### config.mk
export PLATFORM = asap7
export DESIGN_NAME = instr_sequencer
export DESIGN_NICKNAME = d
export VERILOG_FILES = /design/src/rtl/instr_sequencer_pkg.sv /design/src/rtl/instr_store.sv /design/src/rtl/instr_sequencer.sv
export SDC_FILE = /design/constraint.sdc
export NUM_CORES = 1
export LEC_CHECK = 0
export BUFFER_PORTS_ARGS = -buffer_cell BUFx2_ASAP7_75t_R
export CORE_ASPECT_RATIO = 1.1
export CORE_MARGIN = 0.5
export CORE_UTILIZATION = 56
export CORNER = TC
export CTS_CLUSTER_DIAMETER = 30
export CTS_CLUSTER_SIZE = 20
export DETAILED_ROUTE_END_ITERATION = 10
export PLACE_DENSITY = 0.74
export RECOVER_POWER = 50
export SLEW_MARGIN = 20
export SYNTH_ARGS = -nofsm -noshare
export SYNTH_HDL_FRONTEND = slang
export SYNTH_SLANG_ARGS = --single-unit
### constraint.sdc
# times in ps, capacitances in fF
create_clock -name clock -period 270 [get_ports clock]
set_input_delay 13.5 -clock clock [delete_from_list [all_inputs] [get_ports clock]]
set_output_delay 13.5 -clock clock [all_outputs]
set_load 0.5 [all_outputs]
### src/rtl/instr_sequencer_pkg.sv
// instr_sequencer_pkg: shared types and constants for the instruction sequencer
package instr_sequencer_pkg;
  localparam int IW = 16;
  localparam logic [IW-1:0] HALT_DEFAULT = 16'h0000;
  typedef enum logic [2:0] {IDLE, FETCH, ISSUE, WAIT, HALTED} state_t;
endpackage

### src/rtl/instr_store.sv
// instr_store: DEPTH x W synchronous single-write/single-read RAM, no reset
module instr_store import instr_sequencer_pkg::*; #(
  parameter int DEPTH = 16,
  parameter int AW = 4,
  parameter int W = IW
) (
  input  logic          clock,
  input  logic          we,
  input  logic [AW-1:0] waddr,
  input  logic [W-1:0]  wdata,
  input  logic [AW-1:0] raddr,
  output logic [W-1:0]  rdata
);
  logic [W-1:0] mem [DEPTH];
  always_ff @(posedge clock) begin
    if (we) mem[waddr] <= wdata;
    rdata <= mem[raddr];
  end
endmodule

### src/rtl/instr_sequencer.sv
// instr_sequencer: feeds stored instructions to the core one at a time, with halt and done-watchdog
module instr_sequencer import instr_sequencer_pkg::*; #(
  parameter int DEPTH = 16,
  parameter int AW = 4,
  parameter logic [IW-1:0] HALT_WORD = HALT_DEFAULT,
  parameter bit WRAP = 1'b0,
  parameter int TIMEOUT = 64
) (
  input  logic          clock,
  input  logic          reset,
  input  logic          load_en,
  input  logic [AW-1:0] load_addr,
  input  logic [IW-1:0] load_data,
  input  logic          start,
  input  logic          done,
  output logic [IW-1:0] iin,
  output logic          run,
  output logic [AW-1:0] pc,
  output logic          busy,
  output logic          halted,
  output logic          timeout_err
);
  localparam int WW = $clog2(TIMEOUT);
  state_t state, state_n;
  logic [AW-1:0] pc_n;
  logic [WW-1:0] wd, wd_n;
  logic [IW-1:0] rdata, iin_q;
  logic terr_n;
  instr_store #(.DEPTH(DEPTH), .AW(AW), .W(IW)) u_store (
    .clock(clock), .we(load_en && !busy), .waddr(load_addr), .wdata(load_data),
    .raddr(pc), .rdata(rdata)
  );
  assign busy = state == FETCH || state == ISSUE || state == WAIT;
  assign halted = state == HALTED;
  assign run = state == ISSUE && rdata != HALT_WORD;
  // the store output is only valid in ISSUE, so iin is held in a register otherwise
  assign iin = run ? rdata : iin_q;
  always_ff @(posedge clock or posedge reset) begin
    if (reset) begin
      state <= IDLE;
      pc <= '0;
      wd <= '0;
      timeout_err <= 1'b0;
      iin_q <= '0;
    end else begin
      state <= state_n;
      pc <= pc_n;
      wd <= wd_n;
      timeout_err <= terr_n;
      if (run) iin_q <= rdata;
    end
  end
  // the watchdog trips on the cycle it would reach TIMEOUT-1, so WAIT lasts TIMEOUT-1 cycles
  always_comb begin
    state_n = state;
    pc_n = pc;
    wd_n = wd;
    terr_n = timeout_err;
    case (state)
      IDLE, HALTED: if (start) begin
        state_n = FETCH;
        pc_n = '0;
        terr_n = 1'b0;
      end
      FETCH: state_n = ISSUE;
      ISSUE: begin
        state_n = run ? WAIT : HALTED;
        wd_n = '0;
      end
      WAIT: if (done) begin
        state_n = (pc == AW'(DEPTH - 1) && !WRAP) ? HALTED : FETCH;
        pc_n = (pc == AW'(DEPTH - 1) && !WRAP) ? pc : pc + 1'b1;
      end else if (wd == WW'(TIMEOUT - 2)) begin
        state_n = HALTED;
        terr_n = 1'b1;
      end else wd_n = wd + 1'b1;
      default: state_n = IDLE;
    endcase
  end
endmodule

==> out/metrics.sh, run 1 <==
DP_WORST_SETUP_SLACK_PS=-7.66
SETUP_REPAIR_AFTER_GLOBAL_ROUTING_MISSED_ITS_MARGIN='true'
CORE_AREA_UM2=347
FMAX_GHz=2.79
POST_SYNTH.CELL_AREA_AVG_UM2=0.141
CRITPATHBUFINV=2
NUMCLOCKSINKS=302
TIMING.HOLD.WORST_ENDPOINT='u_store.mem[7][0]'
HOLDPATHSTAGES=5
FILLERS=1668
CRIT_PATH_CELL_TRACE='AND4x1 -> AND5x1 -> AO21x2 -> INVx8 -> AND2x2 -> AOI21x1 -> BUFx2'
GR-USAGE-ALL-LAYERS_PCT=13.4
CLOCKROOTBUFFER='BUFx4'
TOTAL_DIE_AREA_UM2=392
NETLIST.AREA_LEADER.SHARE_PCT=40.1
SYNTH_ASYNC_SR_FLOP_SHARE_PCT=9.93
DR_TOTAL_VIAS=13800
LARGEST_NET_DEGREE_AT_THE_START_OF_GLOBAL_ROUTING=34
TOTAL_POWER_CONSUMPTION_OF_THE_ROUTED_DESIGN_mW=6.58
SYNTH_XOR_XNOR_AREA_SHARE_PCT=0
SYNTH_COMB_AREA_LEADER='compound AO/OA/AOI/OAI gates'
FINAL_CORE_UTIL_PCT=65.9
SYNTHTOPCELLSBYAREA='DFFHQNx1 (40%), AO21x1 (12%), NOR2x1 (9.7%), DFFASRHQNx1 (5.7%), AO221x1 (3.4%)'
SETUP_VIOL=185
SYNTHESIS.YOSYS.WARNINGS=1
SYNTH_COMPOUND_AREA_SHARE_PCT=26.1
TIMING.HOLD.WORST.CLASS='input pin to flip-flop'
CLOCKBUFFERDEPTH=3
TIMING.SETUP.TNS_PS=-2501
SYNTH-MAIN-FF-CELL='DFFHQNx1'
CLOCK_TREE_FROM_TRITONCTS='done'
WORSTSETUPENDPOINTTYPE='output pin'
WORST_PIN_SLEW_PS=133
GR-TOTAL-OVERFLOW=0
SYNTH_CELLS=1408
CRIT_FAMILY='simple AND/OR/NAND/NOR gates'
CRIT_FANOUT=18
TIMING_WORST_SETUP_PATH_TYPE='flip-flop to output pin'
ROWS=72
CLK_TRANSITION_REPORTED_PATHS_PS=23
DIE-HEIGHT_UM=20.7
ANTENNA_CELLS=0
DRT-PASS1-ITER-COUNT=4
POST-ROUTE-DRC-COUNT=0
FLOORPLAN.INITIALDENSITY_PCT=56.9
SYNTH-ADDER-AREA-SHARE_PCT=0
STATUS='finished, violations left'
VIOLATIONS='negative setup slack'
DETAIL_ROUTE.WL_PER_CELL_UM=2.69
MAX_SLEW_MARGIN_PCT=58.4
PLACE_HPWL_UM=2810
DIE_W_UM=18.9
AREA.SEQUENTIAL_UM2=90.7
COUNT_OF_ENDPOINTS_FAILING_HOLD_IN_THE_FINAL_TIMING_REPORT=0
NNETSFINAL=1640
FINAL_LAYOUT_SIZE_SUFFIX_GT1_SHARE_PCT=33.3
FINAL_CRITICAL_PATH_SETUP_SLACK_PS=-88.8
WORST-ENDPOINT-REQUIRED_PS=257
GP_ROUTABILITY_CONGESTION=0.579
TIMING.REG2REG.SETUP_SLACK_PS=-35
CLK-INSERTION-DELAY-LATE_PS=97
MAPPEDNETLISTAREA_UM2=198
MIN-DELAY-START='load_data[0]'
WIRE_LENGTH_OF_THE_FIRST_GLOBAL_ROUTING_PASS_UM=6620
I_O_PINS=49
POWER.LEAKAGE_nW=212
CTS_HTREE_LEVELS=1
IR_WORST_VDD_mV=8.01
BUFFER_PORTS.INSERTED=48
POST_SYNTHESIS_TO_FINAL_LAYOUT_AREA_GROWTH_PCT=15.8
VIASPERCELL=7.84
CLOCK_SKEW_PS=7.51
NETLIST.TOP_CELL.BY_AREA='DFFHQNx1'
VIAS_IN_THE_FIRST_GLOBAL_ROUTE=11900
POWER.DENSITY_nW_PER_UM2=28700
WORST_SETUP_PATH_START_KIND='flip-flop'
WORST-R2R-CELL-COUNT=7
SYNTH-SEQ-CELLS=302
SYNTHSIMPLEGATEAREAFRAC_PCT=21.2
FINAL.MIN_CLOCK_PERIOD_PS=359
CTS_INSERTED_BUFFERS=19
FINAL_COMMON_CELL='AO21x1'
MULTI_INPUT_AREA_UM2=96.8
CP_SLOWEST_CELL='DFFHQNx1'
FINAL_MIN_PERIOD_OVER_CLOCK_PERIOD_PCT=133
MOSTFREQUENTLAYOUTCELLS='AO21x1 (277), DFFHQNx1 (272), NOR2x1 (188)'
INITIALDRTVIOLATIONCOUNT=390
YOSYSUNIQUECELLTYPES=41
SYNTH-SEQ-AREA-SHARE_PCT=45.8
CRIT-REG2REG-LAUNCH='pc[0]'
FIN_HOLD_WS_PS=4.12
CRIT_PATH_MAX_INCR_DELAY_PS=57
MAX_CAP_VIOL_COUNT=0
WIRELENGTH_UM=4740
ANT_NETS=0
SLEW_VIOL_FINAL=0
CRIT_PATH_ARRIVAL_TIME_PS=345
CRITICAL_PATH.REG2REG.ENDPOINT='u_store.rdata[11]'
[cell families after synthesis]
logic type             Yosys count
AOI/OAI and AO/OA              487
and+or+nand+nor                449
DFF                            302
buffers and inverters          169
other                            1
[synthesized netlist by cell type, types with 2 or more instances]
library cell,count
AND2x2,75
AND2x4,10
AND3x1,38
AND3x4,13
AND4x1,3
AND5x1,2
AO21x1,279
AO21x2,4
AO221x1,46
AO222x2,2
AO22x1,6
AO32x1,4
AOI211x1,4
AOI21x1,32
AOI22x1,2
BUFx12f,3
BUFx2,77
BUFx3,22
BUFx4f,13
BUFx6f,10
DFFASRHQNx1,30
DFFHQNx1,272
INVx1,40
INVx2,3
NAND2x1,56
NOR2x1,219
OA211x2,27
OA21x2,17
OA221x2,10
OA22x2,11
OAI21x1,41
OAI22x1,2
OR2x2,15
OR3x1,10
OR4x1,4
[sequential cells by signal (all words and copies together) (netlist names)]
name,cells
u_store.mem,256
wd,6
pc,4
timeout_err,1
state,3
u_store.rdata,16
iin_q,16
[worst max path at each step]
stage,end,cells past startpoint,start
3_5_place_dp,iin[6],6,u_store.rdata[7]
4_1_cts,iin[3],7,u_store.rdata[7]
6_report,iin[3],7,u_store.rdata[7]
5_1_grt,iin[3],7,u_store.rdata[14]
2_1_floorplan,u_store.mem[10][5],7,state[1]
3_3_place_gp,u_store.rdata[0],7,pc[0]
[metal layers]
layer | vias to the layer above | track usage, % | wire length (µm) | share of wire (%)
M7 | - | 0 | 0 | 0
M4 | 76 | 2.30 | 553 | 12
M5 | 0 | 1.99 | 86 | 1.8
M6 | 0 | 0 | 0 | 0
M1 | 5201 | - | - | -
M2 | 7593 | 32.1 | 1660 | 35
M3 | 942 | 28.7 | 2440 | 51
[power by group]
part	internal, mW	switching (mW)	total, mW
Sequential	2.54	0.495	3.04
Combinational	1.70	1.19	2.89
Clock	0.244	0.414	0.658
Total	4.48	2.10	6.58
[metrics by stage]
step                      area [µm²]  instances
after floorplan                  199       1437
after detailed placement         209       1621
after global placement           209       1621
final                            229       1762
after global routing             229       1762
after CTS                        221       1733
[tightest hold or removal path, stage by stage]
cell and delay [ps]:
BUFx2 15, BUFx2 18, BUFx2 39, NAND2x2 22, OAI21x1 8
[layout make-up]
type / count / area share, %
clock buffer: 23 / 1.48
inverter: 44 / 0.948
sequential: 302 / 39.6
multi-input combinational: 940 / 42.3
tie: 30 / 0.573
clock inverter: 1 / 0.178
timing repair buffer: 278 / 13.1
tap: 144 / 1.83
[what timing repair did]
action / in CTS / in global routing
hold endpoints to repair: 297 / 0
resized for setup: 52 / 85
hold buffers: 62 / 0
pin swaps: 14 / 25
gates cloned: 8 / 11
setup endpoints to repair: 51 / 106
setup buffers: 18 / 21
Power figures use the tool's default switching activity.
==> run 2, diff against run 1 <==
CORE_UTILIZATION = 50   (was 56)
PLACE_DENSITY = 0.71   (was 0.74)
==> run 2 against run 1 <==
Against the previous run: the run still ends with negative setup slack unresolved; clock power is 2% higher; sequential power grew 3%; setup slack worse by 7.5 ps; flip-flop and latch count unchanged; die area grew 11%; core utilization shrank 3.0 points; critical path depth unchanged; first-iteration DRC count is 28% higher; global-route usage up 0.18 points; power grew 6.0%; non-clock buffer count up 33; critical path type unchanged; critical endpoint is now iin[4].
==> out/metrics.sh, run 2 (same netlist as run 1, synthesis figures left out) <==
SETUP_REPAIR_AFTER_GLOBAL_ROUTING_MISSED_ITS_MARGIN='true'
TIMING_WORST_SETUP_PATH_TYPE='flip-flop to output pin'
ANTENNA_CELLS=0
POWER.DENSITY_nW_PER_UM2=28200
CLOCKROOTBUFFER='BUFx4'
HOLDPATHSTAGES=4
FIN_HOLD_WS_PS=7.06
POWER.CLOCK.FRACTION_PCT=9.6
DIE-HEIGHT_UM=21.9
IR_WORST_VDD_mV=8.16
ANT_NETS=0
NUMCLOCKSINKS=302
CORE_AREA_UM2=393
FMAX_GHz=2.73
VIASPERCELL=8.16
SETUP_VIOL=293
FINAL_MIN_PERIOD_OVER_CLOCK_PERIOD_PCT=136
WORST_SETUP_PATH_START_KIND='flip-flop'
GP_ROUTABILITY_CONGESTION=0.577
FILLERS=1755
LARGEST_REGISTER_FFS=256
POWER_FRAC_COMB_PCT=45.8
POWER.SEQUENTIAL.FRACTION_PCT=44.6
REG_TOP3='u_store.mem (256), iin_q (16), u_store.rdata (16)'
DPL-INSTANCE-AREA_UM2=209
CRIT_PATH_CELL_TRACE='AND4x1 -> AND5x1 -> AO21x2 -> INVx8 -> AND2x2 -> AOI21x1 -> BUFx2'
CRIT_FANOUT=18
WORST-ENDPOINT-REQUIRED_PS=257
DIE_W_UM=20.0
TIMING.HOLD.WORST.CLASS='input pin to flip-flop'
GR-TOTAL-OVERFLOW=0
VIOLATIONS='negative setup slack'
WIRELENGTH_UM=5450
POST_SYNTHESIS_TO_FINAL_LAYOUT_AREA_GROWTH_PCT=25.1
FINAL_LAYOUT_SIZE_SUFFIX_GT1_SHARE_PCT=43.0
CP_SLOWEST_CELL='DFFHQNx1'
INITIALDRTVIOLATIONCOUNT=499
BUFFER_PORTS.INSERTED=48
CRIT_PATH_ARRIVAL_TIME_PS=353
CRIT_PATH_MAX_INCR_DELAY_PS=59
MAX_CAP_VIOL_COUNT=0
FLOORPLAN.INITIALDENSITY_PCT=50.4
P_SW_mW=2.28
POST-ROUTE-DRC-COUNT=0
WORSTSETUPENDPOINTTYPE='output pin'
CLOCKBUFFERDEPTH=3
MOSTFREQUENTLAYOUTCELLS='AO21x1 (277), DFFHQNx1 (272), NOR2x2 (135)'
DETAIL_ROUTE.WL_PER_CELL_UM=3.00
ROWS=77
TOTAL_DIE_AREA_UM2=437
SWITCHING_SHARE_PCT=32.7
CLK_TRANSITION_REPORTED_PATHS_PS=24
WORST-R2R-CELL-COUNT=8
MAX_SLEW_MARGIN_PCT=50.1
PLACE_HPWL_UM=2820
CLOCK_TREE_FROM_TRITONCTS='done'
FINAL_CRITICAL_PATH_SETUP_SLACK_PS=-96.3
FINAL_COMMON_CELL='AO21x1'
CLOCK_SKEW_PS=11.4
VIAS_IN_THE_FIRST_GLOBAL_ROUTE=12700
FINAL_CORE_UTIL_PCT=63.0
GR-USAGE-ALL-LAYERS_PCT=13.6
WIRE_LENGTH_OF_THE_FIRST_GLOBAL_ROUTING_PASS_UM=7410
REGISTER_NAME_WITH_THE_MOST_FLOPS='u_store.mem'
LARGEST_NET_DEGREE_AT_THE_START_OF_GLOBAL_ROUTING=34
CTS_INSERTED_BUFFERS=19
STATUS='finished, violations left'
CTS_HTREE_LEVELS=1
COUNT_OF_ENDPOINTS_FAILING_HOLD_IN_THE_FINAL_TIMING_REPORT=0
NNETSFINAL=1685
POWER.LEAKAGE_nW=242
CLK-INSERTION-DELAY-LATE_PS=100
I_O_PINS=49
POWER_REPORT.INTERNAL_TOTAL_mW=4.70
DR_TOTAL_VIAS=14800
WORST_PIN_SLEW_PS=160
DRT-PASS1-ITER-COUNT=4
FINAL.MIN_CLOCK_PERIOD_PS=366
POSTLAYOUTCELLAREA_UM2=247
SLEW_VIOL_FINAL=0
==> run 2: metal layers <==
metal | share of wire (%) | up-vias | track usage, % | routed length, µm
M7 | 0 | - | 0 | 0
M6 | 0.018 | 0 | 0 | 1
M5 | 2.7 | 3 | 1.97 | 149
M4 | 16 | 112 | 3.32 | 881
M3 | 49 | 1294 | 28.2 | 2650
M2 | 32 | 8106 | 32.6 | 1770
M1 | - | 5314 | - | -
==> run 2: what timing repair did <==
| item | 4_1_cts | 5_1_grt |
|---|---|---|
| gates resized for setup | 155 | 221 |
| gates cloned | 29 | 23 |
| hold buffers | 62 | 0 |
| setup buffers | 25 | 26 |
| setup endpoints to repair | 158 | 301 |
| pin swaps | 34 | 28 |
| endpoints found under the hold margin | 294 | 0 |
==> run 2: critical path, delay by kind of cell (launching register included) <==
kind,cells,cell delay (ps)
buffers and inverters,2,39
flip-flops,1,59
AO/OA/AOI/OAI,2,50
AND/OR/NAND/NOR,3,102
==> run 2: per-stage QoR <==
stage                     setup TNS [ps]  power (mW)  std cells  worst slack, ps
after floorplan                        0        5.20       1437           0.0617
after global placement              -181        5.65       1631            -11.5
after detailed placement            -347        5.67       1631            -11.9
after CTS                          -3521        6.60       1772            -96.8
after global routing               -7597        7.16       1818             -108
final                              -6068        6.98       1818            -96.3
==> run 2: cell type report <==
| type | instances | area [µm²] | share of cell area [%] |
|---|---|---|---|
| Tie cell | 30 | 1.31 | 0.530 |
| Inverter | 44 | 2.22 | 0.896 |
| Clock buffer | 23 | 3.40 | 1.37 |
| Clock inverter | 2 | 0.481 | 0.194 |
| Multi-Input combinational cell | 952 | 107 | 43.4 |
| Tap cell | 154 | 4.49 | 1.81 |
| Sequential cell | 302 | 90.7 | 36.6 |
| Timing Repair Buffer | 311 | 37.6 | 15.2 |
==> run 2: worst paths after layout <==
| path | slack, ps | start | to |
|---|---|---|---|
| min | 7 | load_addr[3] | u_store.mem[15][14] |
| min reg2reg | 51 | u_store.mem[9][14] | u_store.mem[9][14] |
| min in group asynchronous | 11 | reset | state[0] |
| max | -96 | u_store.rdata[13] | iin[4] |
| max reg2reg | -31 | state[0] | u_store.mem[6][10] |
| max in group asynchronous | 230 | reset | iin_q[13] |
==> run 2: power by group through the flow <==
stage	Clock [mW]	Combinational, mW	Sequential, mW
floorplan	0	2.19	3.01
global placement	0	2.59	3.05
detailed placement	0	2.61	3.06
CTS	0.666	2.90	3.03
global route	0.699	3.31	3.15
finish	0.670	3.19	3.12
==> run 3, diff against run 2 <==
SYNTH_HIERARCHICAL = 1   (was default)
SYNTH_MINIMUM_KEEP_SIZE = 0   (was default)
==> run 3 against run 2 <==
Against the previous run: the run still ends with negative setup slack unresolved; critical path type unchanged; design area up 0.44%; sequential share of layout area down 0.16 points; global-route usage down 2.6 points; clock power down 1%.
==> out/metrics.sh, run 3 <==
STATUS='finished, violations left'
VIOLATIONS='negative setup slack'
WORST_SETUP_PATH_START_KIND='flip-flop'
SYNTH_ASYNC_SR_FLOP_SHARE_PCT=9.93
FLOORPLAN.INITIALDENSITY_PCT=50.3
GR-TOTAL-OVERFLOW=0
SYNTH-SEQ-AREA-SHARE_PCT=44.6
NETLIST.TOP_CELL.BY_AREA='DFFHQNx1'
IR_WORST_VDD_mV=8.53
SYNTH_XOR_XNOR_AREA_SHARE_PCT=0.0789
ROWS=78
CORE_AREA_UM2=404
SETUP.WORST_PATH.START='u_store/rdata[13]'
SYNTH_CELLS=1528
MOSTFREQUENTLAYOUTCELLS='DFFHQNx1 (272), NAND2x1 (179), OA21x2 (165)'
SETUP_VIOL=289
CLK_TRANSITION_REPORTED_PATHS_PS=24
SYNTHTOPCELLSBYCOUNT='NAND2x1 (293), DFFHQNx1 (272), INVx1 (168)'
SYNTH-ADDER-AREA-SHARE_PCT=0
CTS_HTREE_LEVELS=1
CRIT_PATH_MAX_INCR_DELAY_PS=58
DR_TOTAL_VIAS=14400
REG_TOP3='u_store/mem (256), iin_q (16), u_store/rdata (16)'
WORST-R2R-CELL-COUNT=9
DP_WORST_SETUP_SLACK_PS=-26.6
REGISTER_NAME_WITH_THE_MOST_FLOPS='u_store/mem'
WIRELENGTH_UM=4950
CLOCK_TREE_FROM_TRITONCTS='done'
CLOCKBUFFERDEPTH=3
LARGEST_REGISTER_FFS=256
NUMCLOCKSINKS=302
SYNTHTOPCELLSBYAREA='DFFHQNx1 (39%), NAND2x1 (13%), OA21x2 (8.3%), OA211x2 (7.4%), DFFASRHQNx1 (5.6%)'
MAX_CAP_VIOL_COUNT=0
DIE_W_UM=20.2
NNETSFINAL=1774
FINAL.MIN_CLOCK_PERIOD_PS=373
FINAL_CORE_UTIL_PCT=61.6
SYNTH_COMPOUND_AREA_SHARE_PCT=23.5
TOTAL_POWER_CONSUMPTION_OF_THE_ROUTED_DESIGN_mW=7.27
CRIT_PATH_CELL_TRACE='INVx1 -> OR4x1 -> OR4x2 -> AND2x6 -> NOR2x1 -> AO21x2 -> BUFx3'
SYNTH-SEQ-CELLS=302
WIRE_LENGTH_OF_THE_FIRST_GLOBAL_ROUTING_PASS_UM=6350
TOTAL_DIE_AREA_UM2=448
CLOCK_SKEW_PS=8.64
CRIT_FAMILY='simple AND/OR/NAND/NOR gates'
VIAS_IN_THE_FIRST_GLOBAL_ROUTE=12200
ANTENNA_CELLS=0
VIASPERCELL=7.56
CLOCKROOTBUFFER='BUFx4'
TIMING_WORST_SETUP_PATH_TYPE='flip-flop to output pin'
MULTI_INPUT_AREA_UM2=104
CP-ENDPOINT='iin[9]'
SETUP_REPAIR_AFTER_GLOBAL_ROUTING_MISSED_ITS_MARGIN='true'
ANT_NETS=0
CRIT_FANOUT=9
YOSYSUNIQUECELLTYPES=37
FINAL_LAYOUT_SIZE_SUFFIX_GT1_SHARE_PCT=51.0
TIMING.SETUP.TNS_PS=-11535
POST-ROUTE-DRC-COUNT=0
CRITPATHBUFINV=2
FINAL_CRITICAL_PATH_SETUP_SLACK_PS=-103
HOLDPATHSTAGES=5
CTS_INSERTED_BUFFERS=19
POST_SYNTHESIS_TO_FINAL_LAYOUT_AREA_GROWTH_PCT=22.3
SYNTHSIMPLEGATEAREAFRAC_PCT=21.9
DRT-PASS1-ITER-COUNT=4
AREA.SEQUENTIAL_UM2=90.7
CLK-INSERTION-DELAY-LATE_PS=99
SLEW_VIOL_FINAL=0
FMAX_GHz=2.68
GP_ROUTABILITY_CONGESTION=0.553
LARGEST_NET_DEGREE_AT_THE_START_OF_GLOBAL_ROUTING=40
POST_SYNTH.CELL_AREA_AVG_UM2=0.133
GR-USAGE-ALL-LAYERS_PCT=11.0
FIN_HOLD_WS_PS=9.64
POWER.LEAKAGE_nW=252
CRITICAL_PATH.REG2REG.ENDPOINT='u_store/mem[4][14]'
POWER.DENSITY_nW_PER_UM2=29300
WORST-ENDPOINT-REQUIRED_PS=257
MAPPEDNETLISTAREA_UM2=203
I_O_PINS=49
WORSTSETUPENDPOINTTYPE='output pin'
CRIT-REG2REG-LAUNCH='state[1]'
COUNT_OF_ENDPOINTS_FAILING_HOLD_IN_THE_FINAL_TIMING_REPORT=0
SYNTH-MAIN-FF-CELL='DFFHQNx1'
FILLERS=1803
NETLIST.AREA_LEADER.SHARE_PCT=39.0
SYNTH_MOST_COMMON_CELL='NAND2x1'
MAX_SLEW_MARGIN_PCT=57.3
FINAL_COMMON_CELL='DFFHQNx1'
DIE-HEIGHT_UM=22.1
DETAIL_ROUTE.WL_PER_CELL_UM=2.60
SYNTH_COMB_AREA_LEADER='compound AO/OA/AOI/OAI gates'
SYNTHESIS.YOSYS.WARNINGS=33
PLACE_HPWL_UM=2630
FINAL_MIN_PERIOD_OVER_CLOCK_PERIOD_PCT=138
BUFFER_PORTS.INSERTED=48
TOTAL_STAGE_COUNT_OF_THE_CRITICAL_PATH=7
WORST_PIN_SLEW_PS=137
CP_SLOWEST_CELL='DFFHQNx1'
TIMING.REG2REG.SETUP_SLACK_PS=-54
INITIALDRTVIOLATIONCOUNT=361
CRIT_PATH_ARRIVAL_TIME_PS=359
TIMING.HOLD.WORST.CLASS='input pin to flip-flop'
[run 3: changes by cell type after synthesis, sizes merged, moves of 46 or more]
cell,delta
OA211,+102
NAND2,+238
NOR2,-98
AO21,-165
AND2,-63
OA21,+148
AO221,-46
INV,+125
[run 3: metrics by stage]
stage               area, µm²  std cells
finish                    249       1909
floorplan                 208       1557
global route              249       1909
global placement          212       1726
detailed placement        212       1726
CTS                       224       1828
[run 3: per-layer routing]
metal  wire length (µm)  track usage (%)
M7                    0                0
M6                    0                0
M5                   77             1.74
M4                  504             1.45
M3                 2600             23.6
M2                 1780             26.6
[run 3: how the worst min path moves through the flow]
stage               slack, ps                  end          start
detailed placement         51             iin_q[7]          reset
global route                5   u_store/mem[15][0]        load_en
floorplan                  22  u_store/mem[11][10]  load_data[10]
CTS                      0.09   u_store/mem[11][3]   load_data[3]
finish                     10   u_store/mem[15][0]        load_en
global placement           51            iin_q[12]          reset
[run 3: tightest hold or removal path, stage by stage]
cell     delay (ps)
BUFx2            15
OA21x2           23
NAND2x2          17
OR4x1            18
OA21x2           17
[run 3: area by class of cell]
type,count,share of cell area [%]
clock buffer,23,1.37
tie,30,0.528
tap,156,1.83
inverter,169,3.06
timing repair inverter,3,0.194
multi-input combinational,936,41.9
sequential,302,36.5
timing repair buffer,288,14.4
clock inverter,2,0.194
[run 3: timing repair]
item | 4_1_cts | 5_1_grt
resized for setup | 47 | 350
hold buffers | 65 | 1
setup endpoints to repair | 269 | 295
pin swaps | 3 | 24
gates cloned | 8 | 62
setup buffers | 4 | 20
endpoints found under the hold margin | 296 | 9
[run 3: cell families (layout without fill, tap and decap cells)]
family                    after synthesis  in the layout
buffers and inverters                 291            485
and+or+nand+nor                       484            486
other                                   1             30
DFF                                   302            302
xor gates and xnor gates                1              1
AOI/OAI and AO/OA                     449            449
[run 3: power breakdown]
part / switching [mW] / leakage, nW / total (mW) / internal (mW)
Combinational: 1.26 / 181 / 3.37 / 2.11
Clock: 0.418 / 4.89 / 0.663 / 0.245
Sequential: 0.669 / 66.3 / 3.24 / 2.57
